`src/rtl/rds_group_encoder.sv`:
```
// rds_group_encoder: RDS group-0A encoder writing checkworded 26-bit blocks packed into RAM bytes; RDS_RT_EN adds group-2A radiotext
module rds_group_encoder #(
    parameter int unsigned C_BASE_ADDR = 0,
    parameter int unsigned C_ADDR_BITS = 9,
    parameter logic [15:0] C_AF_WORD   = 16'hE0CD
) (
    input  logic                   clk,
    input  logic                   rst_n,
    input  logic                   start,
    input  logic [15:0]            pi,
    input  logic [4:0]             pty,
    input  logic                   tp,
    input  logic                   ta,
    input  logic                   ms,
    input  logic                   ps_we,
`ifdef RDS_RT_EN
    input  logic [5:0]             ps_addr,
`else
    input  logic [2:0]             ps_addr,
`endif
    input  logic [7:0]             ps_data,
    output logic                   wr_en,
    output logic [C_ADDR_BITS-1:0] wr_addr,
    output logic [7:0]             wr_data,
    output logic                   busy,
    output logic                   done
);
    typedef enum logic [2:0] {S_IDLE, S_LOAD, S_CRC, S_EMIT, S_NEXT, S_DONE} state_t;
    localparam logic [C_ADDR_BITS-1:0] BASE = C_ADDR_BITS'(C_BASE_ADDR);
`ifdef RDS_RT_EN
    localparam logic [4:0] LAST_SEG = 5'd19;
`else
    localparam logic [4:0] LAST_SEG = 5'd3;
`endif
    state_t                 st_q;
    logic [4:0]             seg_q;
    logic [1:0]             blk_q;
    logic [4:0]             cnt_q;
    logic [25:0]            sh_q;
    logic [9:0]             crc_q;
    logic [9:0]             crc_nx;
    logic [7:0]             sb_q;
    logic [2:0]             bc_q;
    logic [15:0]            pi_q;
    logic [4:0]             pty_q;
    logic                   tp_q, ta_q, ms_q;
    logic                   wr_en_q, busy_q, done_q;
    logic [C_ADDR_BITS-1:0] wr_addr_q;
    logic [7:0]             wr_data_q;
    logic [7:0]             ps_q [8];
    logic [15:0]            word_d, w0a;
    logic [9:0]             off_d;
`ifdef RDS_RT_EN
    logic [7:0]             rt_q [64];
    logic [3:0]             s2a;
    logic [15:0]            w2a;
`endif

    assign wr_en   = wr_en_q;
    assign wr_addr = wr_addr_q;
    assign wr_data = wr_data_q;
    assign busy    = busy_q;
    assign done    = done_q;

    // Character buffers: written from the CPU side at any time, cleared to spaces on reset
    always_ff @(posedge clk or negedge rst_n) begin
        if (!rst_n) begin
            for (int i = 0; i < 8; i++) ps_q[i] <= 8'h20;
`ifdef RDS_RT_EN
            for (int i = 0; i < 64; i++) rt_q[i] <= 8'h20;
`endif
        end else if (ps_we) begin
`ifdef RDS_RT_EN
            if (ps_addr[5:3] == 3'd0) ps_q[ps_addr[2:0]] <= ps_data;
            else rt_q[ps_addr] <= ps_data;
`else
            ps_q[ps_addr] <= ps_data;
`endif
        end
    end

    // Block word, offset word and one serial CRC step for the current block
    always_comb begin
        w0a = blk_q == 2'd0 ? pi_q :
              blk_q == 2'd1 ? {5'b00000, tp_q, pty_q, ta_q, ms_q, 1'b0, seg_q[1:0]} :
              blk_q == 2'd2 ? C_AF_WORD : {ps_q[{seg_q[1:0], 1'b0}], ps_q[{seg_q[1:0], 1'b1}]};
`ifdef RDS_RT_EN
        s2a = 4'(seg_q - 5'd4);
        w2a = blk_q == 2'd0 ? pi_q :
              blk_q == 2'd1 ? {4'b0010, 1'b0, tp_q, pty_q, 1'b0, s2a} :
              blk_q == 2'd2 ? {rt_q[{s2a, 2'd0}], rt_q[{s2a, 2'd1}]} : {rt_q[{s2a, 2'd2}], rt_q[{s2a, 2'd3}]};
        word_d = seg_q >= 5'd4 ? w2a : w0a;
`else
        word_d = w0a;
`endif
        off_d  = blk_q == 2'd0 ? 10'h0FC : blk_q == 2'd1 ? 10'h198 : blk_q == 2'd2 ? 10'h168 : 10'h1B4;
        crc_nx = {crc_q[8:0], 1'b0} ^ ((crc_q[9] ^ sh_q[25]) ? 10'h1B9 : 10'h000);
    end

    // Sequencer: load block, 16 CRC steps while rotating info, 26 emit steps into the byte packer
    always_ff @(posedge clk or negedge rst_n) begin
        if (!rst_n) begin
            st_q      <= S_IDLE;
            seg_q     <= 5'd0;
            blk_q     <= 2'd0;
            cnt_q     <= 5'd0;
            sh_q      <= 26'd0;
            crc_q     <= 10'd0;
            sb_q      <= 8'd0;
            bc_q      <= 3'd0;
            pi_q      <= 16'd0;
            pty_q     <= 5'd0;
            tp_q      <= 1'b0;
            ta_q      <= 1'b0;
            ms_q      <= 1'b0;
            wr_en_q   <= 1'b0;
            wr_addr_q <= BASE;
            wr_data_q <= 8'd0;
            busy_q    <= 1'b0;
            done_q    <= 1'b0;
        end else begin
            wr_en_q <= 1'b0;
            done_q  <= 1'b0;
            if (wr_en_q) wr_addr_q <= wr_addr_q + C_ADDR_BITS'(1);
            case (st_q)
                S_IDLE: if (start) begin
                    pi_q      <= pi;
                    pty_q     <= pty;
                    tp_q      <= tp;
                    ta_q      <= ta;
                    ms_q      <= ms;
                    seg_q     <= 5'd0;
                    blk_q     <= 2'd0;
                    bc_q      <= 3'd0;
                    wr_addr_q <= BASE;
                    busy_q    <= 1'b1;
                    st_q      <= S_LOAD;
                end
                S_LOAD: begin
                    sh_q  <= {word_d, 10'h000};
                    crc_q <= 10'd0;
                    cnt_q <= 5'd0;
                    st_q  <= S_CRC;
                end
                S_CRC: begin
                    crc_q <= crc_nx;
                    sh_q  <= {sh_q[24:10], sh_q[25], cnt_q == 5'd15 ? crc_nx ^ off_d : 10'h000};
                    cnt_q <= cnt_q == 5'd15 ? 5'd0 : cnt_q + 5'd1;
                    st_q  <= cnt_q == 5'd15 ? S_EMIT : S_CRC;
                end
                S_EMIT: begin
                    sb_q  <= {sb_q[6:0], sh_q[25]};
                    sh_q  <= {sh_q[24:0], 1'b0};
                    bc_q  <= bc_q + 3'd1;
                    cnt_q <= cnt_q + 5'd1;
                    st_q  <= cnt_q == 5'd25 ? S_NEXT : S_EMIT;
                    if (bc_q == 3'd7) begin
                        wr_en_q   <= 1'b1;
                        wr_data_q <= {sb_q[6:0], sh_q[25]};
                    end
                end
                S_NEXT: begin
                    blk_q <= blk_q + 2'd1;
                    st_q  <= S_LOAD;
                    if (blk_q == 2'd3) begin
                        if (seg_q == LAST_SEG) begin
                            st_q   <= S_DONE;
                            busy_q <= 1'b0;
                            done_q <= 1'b1;
                        end else begin
                            seg_q <= seg_q + 5'd1;
                        end
                    end
                end
                default: st_q <= S_IDLE;
            endcase
        end
    end
endmodule

```
`config.mk`:
```
export PLATFORM = asap7
export DESIGN_NAME = rds_group_encoder
export DESIGN_NICKNAME = d
export VERILOG_FILES = /design/src/rtl/rds_group_encoder.sv
export SDC_FILE = /design/constraint.sdc
export NUM_CORES = 1
export LEC_CHECK = 0
export BUFFER_PORTS_ARGS = -buffer_cell BUFx2_ASAP7_75t_R
export CORE_UTILIZATION = 30
export CORNER = BC
export DETAILED_ROUTE_END_ITERATION = 10
export PLACE_DENSITY = 0.43
export SKIP_LAST_GASP = 1
export SYNTH_ARGS = -nofsm -noshare
export SYNTH_HDL_FRONTEND = slang
export SYNTH_SLANG_ARGS = --single-unit
```
`constraint.sdc`:
```
# times in ps, capacitances in fF
create_clock -name clk -period 300 [get_ports clk]
set_clock_uncertainty 5 [all_clocks]
set_input_delay 15 -clock clk [delete_from_list [all_inputs] [get_ports clk]]
set_output_delay 15 -clock clk [all_outputs]
set_load 5 [all_outputs]
```
==> impl_metrics.py, run 1 <==
metrics = {
    "layout": {
        "final_nets": 1238,
        "multi_input_area_um2": 53.6,
        "insertedDiodeCount": 0,
        "stdcell_area_um2": 156,
        "nFillCells": 2064,
        "ff_latch_area_um2": 64.1,
        "area_growth_pct": 24.6,
        "fin_util_pct": 37.8,
        "final_cells": 1362,
        "drive_gt1_share_pct": 34.4,
    },
    "global_routing": {
        "grt_first_pass_wirelength_mm": 4.44,
        "grt_max_degree": 76,
        "grt_usage_pct": 7.23,
        "grt-busiest-layer": "M2",
        "overflow": 0,
        "m3_usage_pct": 14.4,
        "grt_pass1_vias": 8019,
        "grtUsagem4_pct": 2.04,
        "use_m2_pct": 16.7,
    },
    "routing": {
        "ant_nets": 0,
        "drtPass1Iterations": 3,
        "vias": 8773,
        "routed_wl_mm": 2.90,
        "wl_m2_mm": 1.28,
        "viasPerCell": 6.44,
        "drc": 0,
        "wl_m4_um": 121,
        "drtIter0Drc": 147,
        "m3_length_mm": 1.43,
        "wl_per_cell_um": 2.13,
    },
    "die": {
        "die_w_um": 22.4,
        "dieArea_um2": 502,
        "ios": 59,
        "die_h_um": 22.4,
        "rows": 75,
        "start_util_pct": 30.3,
        "core_um2": 412,
    },
    "setup_path": {
        "end_kind": "flip-flop",
        "crit_required_ps": 347,
        "crit_type": "flip-flop to flip-flop",
        "path_buf_inv": 2,
        "cp_slowest_cell": "DFFASRHQNx1",
        "slowest_delay_ps": 78,
        "crit_family": "flip-flops",
        "startpoint_type": "flip-flop",
        "cp_num_cells": 6,
        "worstPathCellList": "NAND2x2 > NOR2x2 > BUFx6f > NOR2x1 > AO21x1 > BUFx2",
        "critPathMaxFanout": 38,
        "worst_r2r_path_depth": 6,
        "arrival_ps": 302,
    },
    "sta": {
        "fin_crit_ps": 255,
        "layout_setup_ws_ps": 45.3,
        "setup_viol": 0,
        "maxSlewHeadroom_pct": 41.7,
        "post-route-period-util_pct": 84.9,
        "hold_ws_ps": 4.95,
        "slew_viol_final": 0,
        "tns_ps": 0,
        "hold_viol": 0,
        "grt_setup_unrepaired": "no",
        "max_freq_ghz": 3.93,
        "tightestPinTransition_ps": 186,
    },
    "pwr": {
        "p_sw_mw": 1.24,
        "cellPowerDensity_nw_per_um2": 22800,
        "switching_share_pct": 34.9,
        "power_frac_clock_pct": 21.8,
        "p_leak_nw": 73.7,
        "p_int_mw": 2.31,
        "ir_drop_mv": 5.19,
        "power_mw": 3.55,
        "seq_power_share_pct": 38.2,
        "comb_power_share_pct": 40.0,
    },
    "synth": {
        "synth_cells": 829,
        "yosys-top-cells-count": "DFFASRHQNx1 (169), AO21x1 (108), NOR2x1 (83)",
        "synth.most_common_cell": "DFFASRHQNx1",
        "synth_top_area_cell": "DFFASRHQNx1",
        "syn_area_per_cell_um2": 0.151,
        "synthTopCellsByArea": "DFFASRHQNx1 (51%), AO21x1 (7.6%), NOR2x1 (5.8%)",
        "yosysUniqueCellTypes": 37,
        "synth_top_cell_area_share_pct": 51.3,
        "yosysWarnings": 1,
        "syn_area_um2": 125,
        "synth-seq-area-share_pct": 51.3,
        "synth_seq_cells": 169,
        "ys_async_sr_fraction_pct": 100,
        "synth_flop_cell": "DFFASRHQNx1",
    },
    "placed_design": {
        "hpwl_mm": 1.87,
        "dp_cells": 1165,
        "place_area_um2": 138,
        "post-place-ws_ps": 62.7,
        "io_buffers": 58,
        "gp_congestion": 0.532,
    },
    "clock_network": {
        "clock_sinks": 169,
        "postCtsSetupBuffers": 0,
        "clockBufferDepth": 2,
        "post_cts_resized": 0,
        "holdBufCountCts": 163,
        "clockRootBuffer": "BUFx4",
        "cts_tree": "done",
        "insertion_delay_ps": 68,
        "numCtsBuffers": 17,
        "htree_levels": 4,
        "path_clk_slew_ps": 14,
    },
    "worst_hold_path": {
        "hp-class": "input port to asynchronous set/reset pin",
    },
    "status": {
        "status": "complete, no violations",
    },
    "flow_run": {
        "cap_violations": 0,
    },
}
final timing paths:
kind	endpoint	from	slack, ps
max in group asynchronous	cnt_q[2]$_DFFE_PN0P_	rst_n	172
worst min register to register	busy$_DFFE_PN0P_	busy$_DFFE_PN0P_	33
worst min-delay path	ps_q[9]$_DFFE_PN0P_	rst_n	5
worst max-delay path	pi_q[6]$_DFFE_PN0P_	st_q[1]$_DFFE_PN0P_	45
min in group clk	pi_q[12]$_DFFE_PN0P_	pi[12]	5
worst max register to register	pi_q[6]$_DFFE_PN0P_	st_q[1]$_DFFE_PN0P_	45
layout make-up:
class / instances / area share [%]
tap: 150 / 2.81
sequential: 169 / 41.2
multi-input combinational: 533 / 34.4
clock inverter: 10 / 0.768
timing repair buffer: 235 / 11.3
clock buffer: 22 / 2.70
inverter: 74 / 2.13
tie: 169 / 4.75
registers in the layout, summed over array words and instances, names as in the netlist, 5 cells and up:
name / count
pi_q: 16
seg_q: 5
cnt_q: 5
sb_q: 7
sh_q: 26
pty_q: 5
crc_q: 10
ps_q: 64
wr_addr: 9
wr_data: 8
placed cells by master (no fill, tap or decap), types with 2 or more instances in the layout:
| cell type | count |
|---|---|
| INVx1 | 70 |
| TIEHIx1 | 169 |
| AO21x1 | 108 |
| OAI21x1 | 26 |
| XNOR2x2 | 15 |
| AND4x1 | 8 |
| INVx2 | 3 |
| OR3x1 | 21 |
| OA21x2 | 61 |
| NOR2x1 | 83 |
| AO32x1 | 9 |
| XOR2x2 | 2 |
| BUFx2 | 223 |
| BUFx6f | 4 |
| OR2x2 | 14 |
| AND2x2 | 19 |
| OA222x2 | 10 |
| AND3x1 | 14 |
| OA211x2 | 20 |
| OR4x1 | 9 |
| AOI22x1 | 6 |
| BUFx8 | 3 |
| INVx3 | 3 |
| DFFASRHQNx1 | 169 |
| BUFx10 | 16 |
| BUFx3 | 8 |
| AOI21x1 | 12 |
| OR5x1 | 2 |
| NAND2x1 | 72 |
| INVx5 | 6 |
| BUFx4 | 2 |
| OAI22x1 | 12 |
power by group through the flow:
| stage | clock network (mW) | registers [mW] | logic [mW] |
|---|---|---|---|
| after global placement | 0 | 1.38 | 1.30 |
| after detailed placement | 0 | 1.38 | 1.30 |
| after floorplan | 0 | 1.33 | 1.19 |
| after global routing | 0.821 | 1.38 | 1.49 |
| after CTS | 0.793 | 1.36 | 1.42 |
| final | 0.773 | 1.36 | 1.42 |
logic make-up (layout without fill, tap and decap cells):
logic type      count (synthesis)  in the layout  share of synthesized area, %
flops                         169            169                          51.3
compound gates                266            266                          22.6
buf+inv                       126            341                          5.80
simple gates                  249            249                          17.9
xor+xnor                       18             18                          2.32
other cells                     1            169                        0.0350
worst register-to-register path, stage delays in order (launching register included):
cell and delay, ps:
DFFASRHQNx1 78, NAND2x2 36, NOR2x2 26, BUFx6f 26, NOR2x1 42, AO21x1 14, BUFx2 13
per-layer routing:
layer,vias up,share of wire [%]
M1,3375,-
M3,246,49
M7,-,0
M6,0,0
M5,0,2.4
M2,5098,44
M4,54,4.2
(Power assumes the default switching activity.)
==> run 2: changes to the inputs <==
==> constraint.sdc (replaced) <==
# times in ps, capacitances in fF
create_clock -name clk -period 240 [get_ports clk]
set_clock_uncertainty 5 [all_clocks]
set_input_delay 12 -clock clk [delete_from_list [all_inputs] [get_ports clk]]
set_output_delay 12 -clock clk [all_outputs]
set_load 5 [all_outputs]
==> impl_metrics.py, run 2 (synthesis results as in run 1) <==
metrics = {
    "pwr": {
        "power_frac_clock_pct": 21.6,
        "p_int_mw": 2.96,
        "switching_share_pct": 33.9,
        "p_leak_nw": 74.9,
        "seq_power_share_pct": 37.9,
        "p_sw_mw": 1.52,
        "ir_drop_mv": 7.76,
        "power_mw": 4.47,
        "cellPowerDensity_nw_per_um2": 28600,
        "comb_power_share_pct": 40.5,
    },
    "sta": {
        "fin_crit_ps": 227,
        "tightestPinTransition_ps": 173,
        "post-route-period-util_pct": 94.6,
        "tns_ps": 0,
        "hold_viol": 0,
        "hold_ws_ps": 0.770,
        "max_freq_ghz": 4.40,
        "grt_setup_unrepaired": "no",
        "slew_viol_final": 0,
        "maxSlewHeadroom_pct": 45.9,
        "setup_viol": 0,
    },
    "clock_network": {
        "clockRootBuffer": "BUFx4",
        "holdBufCountCts": 164,
        "postCtsSetupBuffers": 0,
        "insertion_delay_ps": 66,
        "clockBufferDepth": 2,
        "cts_tree": "done",
        "post_cts_resized": 0,
        "clock_sinks": 169,
        "path_clk_slew_ps": 12,
        "numCtsBuffers": 17,
        "htree_levels": 4,
    },
    "layout": {
        "stdcell_area_um2": 156,
        "nFillCells": 2060,
        "layout_commonest_cell": "BUFx2",
        "insertedDiodeCount": 0,
        "layout_common_cells": "BUFx2 (226), DFFASRHQNx1 (169), TIEHIx1 (169)",
        "multi_input_area_um2": 53.6,
        "ff_latch_area_um2": 64.1,
        "regMostFlops": "ps_q",
        "area_growth_pct": 25.2,
        "drive_gt1_share_pct": 34.8,
        "largestRegisters": "ps_q x64, sh_q x26, pi_q x16",
        "largest_reg_flops": 64,
        "final_nets": 1246,
    },
    "die": {
        "rows": 75,
        "die_h_um": 22.4,
        "dieArea_um2": 502,
        "die_w_um": 22.4,
        "ios": 59,
        "core_um2": 412,
        "start_util_pct": 30.3,
    },
    "setup_path": {
        "startpoint_type": "flip-flop",
        "arrival_ps": 274,
        "critPathMaxFanout": 22,
        "crit_family": "simple AND/OR/NAND/NOR gates",
        "end_kind": "flip-flop",
        "cp_slowest_cell": "DFFASRHQNx1",
        "worst_r2r_path_depth": 6,
        "crit_type": "flip-flop to flip-flop",
        "slowest_delay_ps": 68,
        "cp_num_cells": 6,
        "path_buf_inv": 2,
        "crit_required_ps": 287,
        "cp-startpoint": "st_q[0]$_DFFE_PN0P_",
        "worstPathCellList": "NAND2x2 > NOR2x2 > BUFx6f > NOR2x1 > AO21x1 > BUFx2",
        "r2r_start": "st_q[0]$_DFFE_PN0P_",
    },
    "status": {
        "status": "complete, no violations",
    },
    "global_routing": {
        "grt_pass1_vias": 8249,
        "overflow": 0,
        "grt_usage_pct": 7.14,
        "grt_first_pass_wirelength_mm": 4.50,
        "grt_max_degree": 62,
    },
    "placed_design": {
        "gp_congestion": 0.529,
        "hpwl_mm": 1.92,
        "io_buffers": 58,
        "place_area_um2": 139,
    },
    "worst_hold_path": {
        "hp-class": "input port to asynchronous set/reset pin",
    },
    "routing": {
        "ant_nets": 0,
        "viasPerCell": 6.42,
        "drtIter0Drc": 157,
        "drc": 0,
        "top_layer_used": "M5",
        "routed_wl_mm": 2.86,
        "vias": 8801,
        "wl_m2_mm": 1.21,
        "wl_m4_um": 125,
        "drtPass1Iterations": 4,
        "m3_length_mm": 1.47,
        "wl_per_cell_um": 2.09,
    },
    "flow_run": {
        "cap_violations": 0,
    },
}
## run 2: worst paths after layout
check	slack, ps	endpoint
max	13	ms_q$_DFFE_PN0P_
min	0.8	sh_q[3]$_DFFE_PN0P_
max reg2reg	13	ms_q$_DFFE_PN0P_
min reg2reg	33	sh_q[6]$_DFFE_PN0P_
max in group asynchronous	158	ps_q[53]$_DFFE_PN1P_
min in group clk	3	ps_q[11]$_DFFE_PN0P_
## run 2: final cells by class
type                            instances  share of cell area (%)
Clock inverter                          4                   0.224
Tie cell                              169                    4.73
Inverter                               74                    2.12
Timing Repair Buffer                  243                    11.8
Tap cell                              150                    2.80
Sequential cell                       169                    41.0
Multi-Input combinational cell        533                    34.3
Clock buffer                           28                    3.13
## run 2: power by group through the flow
stage | clock network [mW] | logic [mW] | registers, mW
6_report | 0.967 | 1.81 | 1.69
3_3_place_gp | 0 | 1.66 | 1.72
5_1_grt | 1.02 | 1.91 | 1.72
4_1_cts | 0.984 | 1.82 | 1.70
3_5_place_dp | 0 | 1.66 | 1.72
2_1_floorplan | 0 | 1.48 | 1.66
## run 2: worst register-to-register path: stages (launching register included)
cell and delay, ps:
DFFASRHQNx1 68, NAND2x2 34, NOR2x2 31, BUFx6f 36, NOR2x1 15, AO21x1 12, BUFx2 13
## run 2: through the flow
stage,utilization (%),std cells,setup WS (ps)
2_1_floorplan,-,997,46.3
3_3_place_gp,33.8,1174,28.7
3_5_place_dp,33.8,1174,25.6
4_1_cts,37.9,1370,18.1
5_1_grt,37.9,1370,6.09
6_report,37.9,1370,12.9
## run 2: per-layer routing
metal | vias to the layer above | track usage, %
M3 | 278 | 14.9
M7 | - | 0
M5 | 0 | 1.82
M4 | 53 | 1.61
M2 | 5079 | 16.5
M6 | 0 | 0
M1 | 3391 | -
==> run 3: changes to the inputs <==
--- a/config.mk
+++ b/config.mk
@@ -5,11 +5,12 @@
 export SDC_FILE = /design/constraint.sdc
 export NUM_CORES = 1
 export LEC_CHECK = 0
-export BUFFER_PORTS_ARGS = -buffer_cell BUFx2_ASAP7_75t_R
+export BUFFER_PORTS_ARGS = -buffer_cell BUFx4_ASAP7_75t_R
 export CORE_UTILIZATION = 30
 export CORNER = BC
 export DETAILED_ROUTE_END_ITERATION = 10
 export PLACE_DENSITY = 0.43
+export SETUP_SLACK_MARGIN = 50.0
 export SKIP_LAST_GASP = 1
 export SYNTH_ARGS = -nofsm -noshare
 export SYNTH_HDL_FRONTEND = slang
==> impl_metrics.py, run 3 (synthesis results as in run 1) <==
metrics = {
    "status": {
        "status": "complete, no violations",
    },
    "clock_network": {
        "clockRootBuffer": "BUFx4",
        "htree_levels": 4,
        "numCtsBuffers": 17,
        "insertion_delay_ps": 67,
        "path_clk_slew_ps": 15,
        "cts_tree": "done",
        "clockBufferDepth": 2,
        "clock_sinks": 169,
    },
    "setup_path": {
        "startpoint_type": "flip-flop",
        "cp_slowest_cell": "DFFASRHQNx1",
        "end_kind": "flip-flop",
        "arrival_ps": 236,
        "worstPathCellList": "BUFx6f > BUFx12f > OR2x2 > OAI21x1 > AO21x1 > AO32x1 > OA222x2",
        "slowest_delay_ps": 43,
        "crit_type": "flip-flop to flip-flop",
        "crit_required_ps": 285,
        "critPathMaxFanout": 9,
    },
    "placed_design": {
        "hpwl_mm": 2.00,
        "gp_congestion": 0.538,
        "dp_cells": 1180,
        "io_buffers": 58,
    },
    "sta": {
        "slew_viol_final": 0,
        "maxSlewHeadroom_pct": 59.3,
        "max_freq_ghz": 5.24,
        "grt_setup_unrepaired": "yes",
        "setup_viol": 0,
        "post-route-period-util_pct": 79.5,
        "tns_ps": 0,
        "fin_crit_ps": 191,
        "hold_viol": 0,
        "hold_ws_ps": 3.84,
        "tightestPinTransition_ps": 130,
    },
    "layout": {
        "insertedDiodeCount": 0,
        "layout_common_cells": "DFFASRHQNx1 (169), TIEHIx1 (169), BUFx2 (154)",
        "ff_latch_area_um2": 64.1,
        "final_cells": 1403,
        "final_nets": 1279,
        "regMostFlops": "ps_q",
        "largestRegisters": "ps_q x64, sh_q x26, pi_q x16",
        "drive_gt1_share_pct": 38.0,
        "largest_reg_flops": 64,
        "multi_input_area_um2": 54.5,
        "area_growth_pct": 30.9,
        "nFillCells": 2110,
        "fin_util_pct": 39.7,
    },
    "routing": {
        "viasPerCell": 6.40,
        "ant_nets": 0,
        "wl_per_cell_um": 2.18,
        "routed_wl_mm": 3.06,
        "m3_length_mm": 1.59,
        "drc": 0,
        "vias": 8977,
        "drtIter0Drc": 206,
        "wl_m2_mm": 1.29,
        "wl_m4_um": 112,
        "drtPass1Iterations": 3,
    },
    "die": {
        "die_w_um": 22.4,
        "die_h_um": 22.4,
        "ios": 59,
        "core_um2": 412,
        "rows": 75,
        "start_util_pct": 30.3,
        "dieArea_um2": 502,
    },
    "global_routing": {
        "grt_max_degree": 47,
        "grt_first_pass_wirelength_mm": 4.64,
        "overflow": 0,
        "grt_pass1_vias": 8309,
        "grt_usage_pct": 7.45,
    },
    "pwr": {
        "cellPowerDensity_nw_per_um2": 27800,
        "p_leak_nw": 85.2,
        "ir_drop_mv": 8.31,
    },
    "flow_run": {
        "cap_violations": 0,
    },
    "worst_hold_path": {
        "hp-class": "input port to flip-flop",
    },
}
-- run 3: critical path: cells and delay by family (launching register included) --
| kind | cells | cell delay (ps) |
|---|---|---|
| and+or+nand+nor | 1 | 22 |
| buffers and inverters | 2 | 34 |
| AOI/OAI and AO/OA | 4 | 63 |
| DFF | 1 | 43 |
-- run 3: metrics by stage --
stage / setup slack [ps] / power [mW] / cell area, µm²
after detailed placement: 25.8 / 3.41 / 141
after global routing: 44.9 / 4.71 / 163
after CTS: 44.1 / 4.53 / 161
final: 49.2 / 4.55 / 163
after global placement: 28.1 / 3.41 / 141
after floorplan: 47.1 / 3.15 / 132
-- run 3: timing repair --
item | in CTS | in global routing
resized for setup | 9 | 32
gates cloned | 1 | 2
setup buffers | 21 | 13
pin swaps | 5 | 12
endpoints found under the hold margin | 261 | 0
endpoints found under the setup margin | 67 | 48
hold buffers | 154 | 0
-- run 3: path summary, 6_finish.rpt --
path,startpoint,end,slack [ps],cells after the start
max,seg_q[0]$_DFFE_PN0P_,sh_q[18]$_DFFE_PN0P_,49,7
min,pi[15],pi_q[15]$_DFFE_PN0P_,4,6
max reg2reg,seg_q[0]$_DFFE_PN0P_,sh_q[18]$_DFFE_PN0P_,49,7
min reg2reg,busy$_DFFE_PN0P_,busy$_DFFE_PN0P_,33,1
max in group asynchronous,rst_n,pty_q[3]$_DFFE_PN0P_,126,6
min in group asynchronous,rst_n,ps_q[60]$_DFFE_PN0P_,7,5
-- run 3: per-layer routing --
layer,share of wire [%],vias to the layer above,global-route usage (%)
M3,52,249,15.8
M2,42,5220,17.0
M1,-,3457,-
M7,0,-,0
M4,3.7,51,1.43
M5,2.1,0,1.92
M6,0,0,0
-- run 3: where the power goes --
part           switching [mW]  internal (mW)  leakage [nW]
sequential              0.283           1.40          19.3
combinational           0.852           1.04          61.1
clock                   0.447          0.527          4.80
total                    1.58           2.97          85.2
-- run 3: final cells by class --
type                            instances  share of cell area, %
Tie cell                              169                   4.52
Inverter                               74                   2.07
Sequential cell                       169                   39.2
Multi-Input combinational cell        533                   33.4
Timing Repair Buffer                  276                   14.7
Tap cell                              150                   2.68
Clock buffer                           22                   2.63
Clock inverter                         10                  0.856
